--- config.mk ---
export PLATFORM = asap7
export DESIGN_NAME = lsu
export DESIGN_NICKNAME = d
export VERILOG_FILES = /design/src/rtl/lsu_pkg.sv /design/src/rtl/lsu_lane.sv /design/src/rtl/lsu.sv
export SDC_FILE = /design/constraint.sdc
export NUM_CORES = 1
export LEC_CHECK = 0
export BUFFER_PORTS_ARGS = -buffer_cell BUFx2_ASAP7_75t_R
export CAP_MARGIN = 20
export CORE_UTILIZATION = 30
export CORNER = BC
export DETAILED_ROUTE_END_ITERATION = 7
export SETUP_SLACK_MARGIN = 40.0
export SLEW_MARGIN = 15
export SYNTH_ARGS = -nofsm -noshare
export SYNTH_HDL_FRONTEND = slang
export SYNTH_SLANG_ARGS = --single-unit
export TNS_END_PERCENT = 1
--- constraint.sdc ---
# times in ps, capacitances in fF
create_clock -name clk -period 255 [get_ports clk]
set_input_delay 25.5 -clock clk [delete_from_list [all_inputs] [get_ports clk]]
set_output_delay 25.5 -clock clk [all_outputs]
set_load 10 [all_outputs]
--- src/rtl/lsu_pkg.sv ---
// Shared types for the load/store unit: access-size encoding, FSM states and
// the alignment check used at request acceptance.
package lsu_pkg;

  typedef enum logic [1:0] {
    SIZE_B   = 2'b00,
    SIZE_H   = 2'b01,
    SIZE_W   = 2'b10,
    SIZE_ILL = 2'b11
  } size_e;

  typedef enum logic [2:0] {
    IDLE    = 3'd0,
    RD_REQ  = 3'd1,
    RD_WAIT = 3'd2,
    WR      = 3'd3,
    RESP    = 3'd4
  } state_e;

  // Wide enough to hold READ_LATENCY-1 for the legal range 1..4.
  localparam int unsigned CNT_W = 2;

  function automatic logic access_bad(input size_e size, input logic [1:0] lane);
    case (size)
      SIZE_B:  access_bad = 1'b0;
      SIZE_H:  access_bad = lane[0];
      SIZE_W:  access_bad = (lane != 2'b00);
      default: access_bad = 1'b1;
    endcase
  endfunction

endpackage

--- src/rtl/lsu_lane.sv ---
// Byte-lane steering: extracts and extends load data from a memory word, and
// merges store data into the addressed lane(s) of a word for read-modify-write.
module lsu_lane
  import lsu_pkg::*;
(
  input  logic [31:0] rd_word,
  input  logic [1:0]  lane,
  input  size_e       size,
  input  logic        is_unsigned,
  input  logic [31:0] wdata,
  output logic [31:0] load_data,
  output logic [31:0] store_word
);

  logic [31:0] shifted_s;
  logic [31:0] wshift_s;
  logic [31:0] mask_s;

  // Load path: shift the addressed lane down, then sign- or zero-extend.
  always_comb begin
    shifted_s = rd_word >> {lane, 3'b000};
    case (size)
      SIZE_B:  load_data = {{24{~is_unsigned & shifted_s[7]}}, shifted_s[7:0]};
      SIZE_H:  load_data = {{16{~is_unsigned & shifted_s[15]}}, shifted_s[15:0]};
      default: load_data = shifted_s;
    endcase
  end

  // Store path: replace only the addressed lane(s) of the sampled word.
  always_comb begin
    wshift_s = wdata << {lane, 3'b000};
    case (size)
      SIZE_B:  mask_s = 32'h0000_00FF << {lane, 3'b000};
      SIZE_H:  mask_s = 32'h0000_FFFF << {lane, 3'b000};
      default: mask_s = 32'hFFFF_FFFF;
    endcase
    store_word = (rd_word & ~mask_s) | (wshift_s & mask_s);
  end

endmodule

--- src/rtl/lsu.sv ---
// Single-outstanding load/store unit on a word-wide memory port. Sub-word
// stores are done as read-modify-write; all outputs come straight from flops.
module lsu
  import lsu_pkg::*;
#(
  parameter int READ_LATENCY = 1
) (
  input  logic        clk,
  input  logic        rst,
  input  logic        req_valid,
  output logic        req_ready,
  input  logic        req_we,
  input  logic [1:0]  req_size,
  input  logic        req_unsigned,
  input  logic [31:0] req_addr,
  input  logic [31:0] req_wdata,
  output logic        resp_valid,
  output logic [31:0] resp_rdata,
  output logic        resp_err,
  output logic        mem_wr_en,
  output logic        mem_rd_en,
  output logic [31:0] mem_wr_addr,
  output logic [31:0] mem_wr_data,
  output logic [31:0] mem_rd_addr,
  input  logic [31:0] mem_rd_data
);

  state_e             state_q, state_d;
  logic [CNT_W-1:0]   cnt_q, cnt_d;

  logic               we_q, we_d;
  size_e              size_q, size_d;
  logic               uns_q, uns_d;
  logic [1:0]         lane_q, lane_d;
  logic [31:0]        wdata_q, wdata_d;

  logic               req_ready_q, req_ready_d;
  logic               resp_valid_q, resp_valid_d;
  logic [31:0]        resp_rdata_q, resp_rdata_d;
  logic               resp_err_q, resp_err_d;
  logic               mem_wr_en_q, mem_wr_en_d;
  logic               mem_rd_en_q, mem_rd_en_d;
  logic [31:0]        mem_wr_addr_q, mem_wr_addr_d;
  logic [31:0]        mem_wr_data_q, mem_wr_data_d;
  logic [31:0]        mem_rd_addr_q, mem_rd_addr_d;

  size_e              req_size_s;
  logic               hs_s;
  logic               bad_s;
  logic [31:0]        word_addr_s;
  logic [31:0]        load_data_s;
  logic [31:0]        store_word_s;

  assign req_size_s  = size_e'(req_size);
  assign hs_s        = req_valid & req_ready_q;
  assign bad_s       = access_bad(req_size_s, req_addr[1:0]);
  assign word_addr_s = {req_addr[31:2], 2'b00};

  lsu_lane u_lane (
    .rd_word     (mem_rd_data),
    .lane        (lane_q),
    .size        (size_q),
    .is_unsigned (uns_q),
    .wdata       (wdata_q),
    .load_data   (load_data_s),
    .store_word  (store_word_s)
  );

  // State and wait-counter register.
  always_ff @(posedge clk) begin
    if (rst) begin
      state_q <= IDLE;
      cnt_q   <= '0;
    end else begin
      state_q <= state_d;
      cnt_q   <= cnt_d;
    end
  end

  // Next-state logic; sub-word stores read first, word stores write directly.
  always_comb begin
    state_d = state_q;
    cnt_d   = cnt_q;
    case (state_q)
      IDLE: begin
        if (!hs_s) begin
          state_d = IDLE;
        end else if (bad_s) begin
          state_d = RESP;
        end else if (req_we && (req_size_s == SIZE_W)) begin
          state_d = WR;
        end else begin
          state_d = RD_REQ;
        end
      end
      RD_REQ: begin
        state_d = RD_WAIT;
        cnt_d   = CNT_W'(READ_LATENCY - 1);
      end
      RD_WAIT: begin
        if (cnt_q == '0) begin
          state_d = we_q ? WR : RESP;
        end else begin
          cnt_d = cnt_q - CNT_W'(1);
        end
      end
      WR:      state_d = RESP;
      RESP:    state_d = IDLE;
      default: state_d = IDLE;
    endcase
  end

  // Output and request-capture logic, computed from the upcoming state.
  always_comb begin
    req_ready_d   = (state_d == IDLE);
    mem_rd_en_d   = (state_d == RD_REQ);
    mem_wr_en_d   = (state_d == WR);
    resp_valid_d  = (state_d == RESP);
    resp_err_d    = hs_s & bad_s;
    we_d          = hs_s ? req_we : we_q;
    size_d        = hs_s ? req_size_s : size_q;
    uns_d         = hs_s ? req_unsigned : uns_q;
    lane_d        = hs_s ? req_addr[1:0] : lane_q;
    wdata_d       = hs_s ? req_wdata : wdata_q;
    if (hs_s && !bad_s) begin
      mem_rd_addr_d = word_addr_s;
      mem_wr_addr_d = word_addr_s;
    end else begin
      mem_rd_addr_d = mem_rd_addr_q;
      mem_wr_addr_d = mem_wr_addr_q;
    end
    if (state_d == WR) begin
      mem_wr_data_d = (state_q == IDLE) ? req_wdata : store_word_s;
    end else begin
      mem_wr_data_d = mem_wr_data_q;
    end
    // Only a load leaving RD_WAIT carries data; stores and errors return zero.
    if ((state_q == RD_WAIT) && (state_d == RESP)) begin
      resp_rdata_d = load_data_s;
    end else begin
      resp_rdata_d = 32'h0000_0000;
    end
  end

  // Output and captured-request registers.
  always_ff @(posedge clk) begin
    if (rst) begin
      req_ready_q   <= 1'b1;
      resp_valid_q  <= 1'b0;
      resp_rdata_q  <= 32'h0000_0000;
      resp_err_q    <= 1'b0;
      mem_wr_en_q   <= 1'b0;
      mem_rd_en_q   <= 1'b0;
      mem_wr_addr_q <= 32'h0000_0000;
      mem_wr_data_q <= 32'h0000_0000;
      mem_rd_addr_q <= 32'h0000_0000;
      we_q          <= 1'b0;
      size_q        <= SIZE_B;
      uns_q         <= 1'b0;
      lane_q        <= 2'b00;
      wdata_q       <= 32'h0000_0000;
    end else begin
      req_ready_q   <= req_ready_d;
      resp_valid_q  <= resp_valid_d;
      resp_rdata_q  <= resp_rdata_d;
      resp_err_q    <= resp_err_d;
      mem_wr_en_q   <= mem_wr_en_d;
      mem_rd_en_q   <= mem_rd_en_d;
      mem_wr_addr_q <= mem_wr_addr_d;
      mem_wr_data_q <= mem_wr_data_d;
      mem_rd_addr_q <= mem_rd_addr_d;
      we_q          <= we_d;
      size_q        <= size_d;
      uns_q         <= uns_d;
      lane_q        <= lane_d;
      wdata_q       <= wdata_d;
    end
  end

  assign req_ready   = req_ready_q;
  assign resp_valid  = resp_valid_q;
  assign resp_rdata  = resp_rdata_q;
  assign resp_err    = resp_err_q;
  assign mem_wr_en   = mem_wr_en_q;
  assign mem_rd_en   = mem_rd_en_q;
  assign mem_wr_addr = mem_wr_addr_q;
  assign mem_wr_data = mem_wr_data_q;
  assign mem_rd_addr = mem_rd_addr_q;

endmodule
After elaboration in Yosys (flattened, before gate mapping)
Cells that the tools add are included.
- flip-flop bits (word level): 142
- input bits: 103
- output and inout port bits: 133
- logic and storage cells: 65
- add/subtract/negate cells: 1
- eq/ne operators: 10
- shift-type cells: 4
- muxes and demuxes: 12
- bitwise logic cells: 10
- reductions and logical operators: 13
- operators with widths (kind ; number):
    $pmux 32 s2 ; 2
    $and 32x32->32 ; 2
    $mux 32 ; 1
    $not 32->32 ; 1
    $or 32x32->32 ; 1
    $shl 16x5->32 const A ; 1
    $shl 32x5->32 ; 1
    $shl 8x5->32 const A ; 1
    $shr 32x5->32 ; 1
    $mux 3 ; 4
    $pmux 3 s4 ; 1
    $eq 3x2->1 const B ; 3
    $eq 3x1->1 const B ; 2
    $logic_not 2->1 ; 3
    $logic_not 3->1 ; 2
    $and 1x1->1 ; 4
    $eq 2x1->1 const B ; 2
    $mux 2 ; 2
    $pmux 2 s2 ; 1
    $reduce_bool 2->1 ; 2
    $eq 3x3->1 const B ; 1
    $logic_and 1x1->1 ; 3
    $pmux 1 s3 ; 1
    $eq 2x2->1 const B ; 1
    other kinds (6) ; 7

Longest topological paths before layout
- depth after elaboration: 10
- mapped depth: 8
- mapped depth without buffers: 6

By module
Synthesis repeated with hierarchy kept, for this count alone.
- cell total of the unflattened synthesis: 1002
- area, all modules: 116.830 um2
- by module, submodules not included (module ; times used ; cells each ; area each (um2) ; seq. area each (um2)):
    lsu ; 1 ; 704 ; 88.836 ; 41.116
    lsu_lane ; 1 ; 298 ; 27.994 ; 0.000

Worst setup path before layout
OpenSTA, ideal clock, no wires.
- kind: reg2reg
- from: register lane_q[0]
- to: register mem_wr_data_q[29] (netlist: mem_wr_data[29])
- setup time: 10.1 ps
- arrival: 191.9 ps
- data required time: 244.9 ps
- path slack: 53.1 ps
- cell stages (with the launch flop): 8
- buffers on the path: 2
- period minus slack after synthesis: 201.9 ps
- path through: DFFHQNx1 -> BUFx4f -> NAND2x2 -> AOI21x1 -> BUFx6f -> OR4x1 -> AO21x1 -> OA211x2
- cells in the longest elaborated chain, start to end: 6
- elaborated cells between the ends (all ways): 9
- those cells by class: 3 x shift; 2 x mux; 4 x bitwise
- RTL lines (what ; RTL line ; source):
    start, declared ; lsu.sv:34 ; logic [1:0] lane_q, lane_d;
    start signal, assigned ; lsu.sv:175 ; lane_q <= lane_d;
    $shl 16x5->32 / $shl 8x5->32 (equally long branches) ; lsu_lane.sv:34, lsu_lane.sv:33 ;
    $pmux 32 s2 ; lsu_lane.sv:32 ; case (size)
    $not 32->32 ; lsu_lane.sv:37 ; store_word = (rd_word & ~mask_s) | (wshift_s & mask_s);
    $and 32x32->32 ; lsu_lane.sv:37 ;
    $or 32x32->32 (*) ; lsu_lane.sv:37 ;
    $mux 32 (*) ; lsu.sv:133 ; mem_wr_data_d = (state_q == IDLE) ? req_wdata : store_word_s;
    end signal, assigned ; lsu.sv:170 ; mem_wr_data_q <= mem_wr_data_d;
    end, declared ; lsu.sv:44 ; logic [31:0] mem_wr_data_q, mem_wr_data_d;
Every way passes the cells marked *; elsewhere a longest branch is shown, timed or not.
A chain may end at the register's enable or synchronous reset.

Final worst setup path
- from: register lane_q[0]
- to: register resp_rdata_q[24] (netlist: resp_rdata[24])
- cells in the longest elaborated chain, start to end: 3
- elaborated cells between the ends (all ways): 4
- those cells by class: 1 x shift; 1 x mux; 2 x bitwise
- RTL lines (what ; RTL line ; source):
    $shr 32x5->32 (*) ; lsu_lane.sv:21 ; shifted_s = rd_word >> {lane, 3'b000};
    $and 1x1->1, on equally long branches ; lsu_lane.sv:24, lsu_lane.sv:23 ;
    $pmux 32 s2 (*) ; lsu_lane.sv:22 ; case (size)
    end signal, assigned ; lsu.sv:165 ; resp_rdata_q <= resp_rdata_d;
    end, declared ; lsu.sv:39 ; logic [31:0] resp_rdata_q, resp_rdata_d;
Marks and branches as above.

==> impl_metrics.env <==
export IMPL_clock_latency_ps=64
export IMPL_switchingPower_uw=946
export IMPL_m2_usage_pct=21.0
export IMPL_busiest_layer="M2"
export IMPL_htree_num_levels=4
export IMPL_synth_distinct_cells=33
export IMPL_use_m4_pct=2.97
export IMPL_firstDrtPassIters=6
export IMPL_worstSetupStartpointType="flop"
export IMPL_grt_pass1_wl_um=4980
export IMPL_leakagePower_nw=93.9
export IMPL_synth_comb_area_leader="compound AO/OA/AOI/OAI gates"
export IMPL_fp_dieH_um=21.4
export IMPL_combinationalPowerShare_pct=31.7
export IMPL_coreArea_sq_um=370
export IMPL_route_detailed_drc=0
export IMPL_crit_start="lane_q[0]"
export IMPL_cts_made_buffers=17
export IMPL_drive_gt1_share_pct=53.9
export IMPL_yosysSeqAreaShare_pct=36.6
export IMPL_num_vias=9678
export IMPL_status="finished clean"
export IMPL_worstSetupPathType="flop to flop"
export IMPL_cts_root_buffer="BUFx4"
export IMPL_grt_use_m3_pct=15.9
export IMPL_holdWs_ps=3.28
export IMPL_power_density_nw_per_um2=20100
export IMPL_grt_pass1_vias=9038
export IMPL_cp_cell_sequence="BUFx12f, AND2x4, AO211x2, OA211x2, AO21x2, OA21x2"
export IMPL_critPathTopFamily="compound AO/OA/AOI/OAI gates"
export IMPL_slowest_delay_ps=49
export IMPL_cp_slowest_cell="DFFHQNx2"
export IMPL_vias_per_cell=6.76
export IMPL_finalHoldViolCount=0
export IMPL_cell_internal_pwr_mw=1.97
export IMPL_endpoint_kind="flop"
export IMPL_ant_nets=0
export IMPL_ir_drop_mv=6.73
export IMPL_yosys_warnings=1
export IMPL_seq_power_share_pct=33.0
export IMPL_slew_violations=0
export IMPL_start_util_pct=30.4
export IMPL_clkPwrFrac_pct=35.2
export IMPL_finalSetupTns_ps=0
export IMPL_finalSetupViolCount=0
export IMPL_wl_um=3330
export IMPL_synth_main_ff_cell="DFFHQNx1"
export IMPL_pin_count=236
export IMPL_layout_common_cells="BUFx2 (380), INVx1 (144), DFFHQNx1 (138)"
export IMPL_grt_max_degree=103
export IMPL_nets=1380
export IMPL_synth_seq_cells=141
export IMPL_synth_compound_area_share_pct=29.7
export IMPL_wl_m4_um=295
export IMPL_dp_final_hpwl_um=2490
export IMPL_die_width_um=21.4
export IMPL_worstPathArrival_ps=287
export IMPL_crit_required_ps=313
export IMPL_max_freq_mhz=4360
export IMPL_synth_area_sq_um=112
export IMPL_p_sw_share_pct=32.4
export IMPL_cts_tree="built"
export IMPL_synthAdderAreaFrac_pct=0
export IMPL_min_path_type="primary input to flop"
export IMPL_n_fill_cell=1904
export IMPL_total_power_mw=2.92
export IMPL_path_clk_slew_ps=14
export IMPL_wl_m2_um=1380
export IMPL_synth_avg_cell_area_sq_um=0.117
export IMPL_skew_ps=3.83
export IMPL_rsz0062_at_grt="yes"
export IMPL_fin_crit_sh_pct=90.0
export IMPL_antenna_diode_count=0
export IMPL_tightest_slew_ps=122
export IMPL_dieArea_sq_um=456
export IMPL_rows=71
export IMPL_mostFrequentLayoutCell="BUFx2"
export IMPL_synthSimpleGateAreaFrac_pct=20.1
export IMPL_crit_fanout=55
export IMPL_cts_sinks=141
export IMPL_grt_overflow=0
export IMPL_min_from="rst"
export IMPL_drt_initial_drc_count=223
export IMPL_wl_per_cell_um=2.33
export IMPL_multi_input_area_sq_um=56.2
export IMPL_regArea_sq_um=41.2
export IMPL_syn_to_final_growth_pct=29.5
export IMPL_wl_m3_um=1490
export IMPL_reg2reg_from="lane_q[0]"
export IMPL_grt_util_all_layers_pct=8.73
export IMPL_dpl_cell_area_sq_um=127
export IMPL_synthCells=958
export IMPL_gp_congestion=0.587
export IMPL_final_area_sq_um=145
export IMPL_io_buffer_count=231
export IMPL_cts_buffer_depth=2
export IMPL_synth_xor_area_share_pct=0
export IMPL_synth_async_reset_ratio_pct=0
export IMPL_path_buf_inv=1
export IMPL_maxSlewHeadroom_pct=61.9
export IMPL_maxCapViolations=0
export IMPL_min_period_ps=230
-- tightest hold or removal path: cells and delay by family --
family / cells / cell delay [ps]
buffers and inverters: 2 / 38
and+or+nand+nor: 1 / 15
-- layer usage --
metal  up-vias  part of all wire [%]
M4         154                   8.9
M6           0                  0.27
M2        5101                    41
M3         586                    45
M5           5                   4.8
M1        3832                     -
M7           -                     0
-- Yosys cell counts, drive strengths merged, types with 2 or more instances --
master  count  area share, %
NAND2      77            6.1
BUF       113            7.8
INV       147            5.7
AND4        2           0.18
AO22        8           0.93
AND2       54            4.2
OA21       42            3.8
AO21      105            8.2
OA33        8            1.0
OR3        20            1.6
OA211     119             12
DFFHQN    141             37
AOI211      8            1.2
OAI21       3           0.31
NAND3       2           0.40
AOI22       8            1.0
AO211       2           0.42
OR4        18            1.6
NOR2       29            2.3
AND3       30            2.3
OR2        17            1.3
-- worst paths after layout --
| check | cells after the start | end | slack (ps) |
|---|---|---|---|
| worst max-delay path | 6 | resp_rdata[24] | 25 |
| worst min register to register | 2 | mem_wr_data[10] | 44 |
| worst min-delay path | 3 | cnt_q[0] | 3 |
| worst max register to register | 6 | resp_rdata[24] | 25 |
-- registers in the layout, indices dropped and copies added (netlist names) --
name and flops:
mem_wr_data 32, resp_rdata 32, wdata_q 32, mem_wr_addr 30, state_q 3, cnt_q 2, lane_q 2, size_q 2
mem_rd_en 1, mem_wr_en 1, req_ready 1, resp_err 1, uns_q 1, we_q 1
-- cell type report --
type	instances	share of cell area, %
multi-input combinational	557	38.6
tie	4	0.120
sequential	141	28.3
tap	142	2.85
clock inverter	7	0.451
clock buffer	25	3.92
inverter	147	4.45
timing repair buffer	409	21.3
-- power groups by stage --
stage / sequential [mW] / clock [mW] / combinational [mW]
2_1_floorplan: 0.979 / 0 / 0.733
6_report: 0.964 / 1.03 / 0.926
5_1_grt: 0.967 / 1.07 / 0.959
3_5_place_dp: 0.990 / 0 / 0.853
3_3_place_gp: 0.990 / 0 / 0.852
4_1_cts: 0.964 / 1.04 / 0.910
-- kinds of logic after synthesis --
logic type      count (synthesis)
simple gates                  250
flops                         141
other cells                     1
compound gates                306
buf+inv                       260
-- per-stage QoR --
stage / setup WS (ps) / utilization (%) / std cells
finish: 25.5 / 39.4 / 1432
global route: 38.9 / 39.4 / 1432
CTS: 37.4 / 39.1 / 1426
detailed placement: 25.5 / 34.4 / 1243
global placement: 27.5 / 34.4 / 1243
floorplan: 53.1 / - / 961
-- what timing repair did --
action	4_1_cts	5_1_grt
hold buffers	150	0
endpoints found under the setup margin	33	55
pin swaps	1	3
gates cloned	1	0
hold endpoints to repair	100	0
setup buffers	0	6
gates resized for setup	3	9
Note: power is estimated with default switching activity, not from simulation.
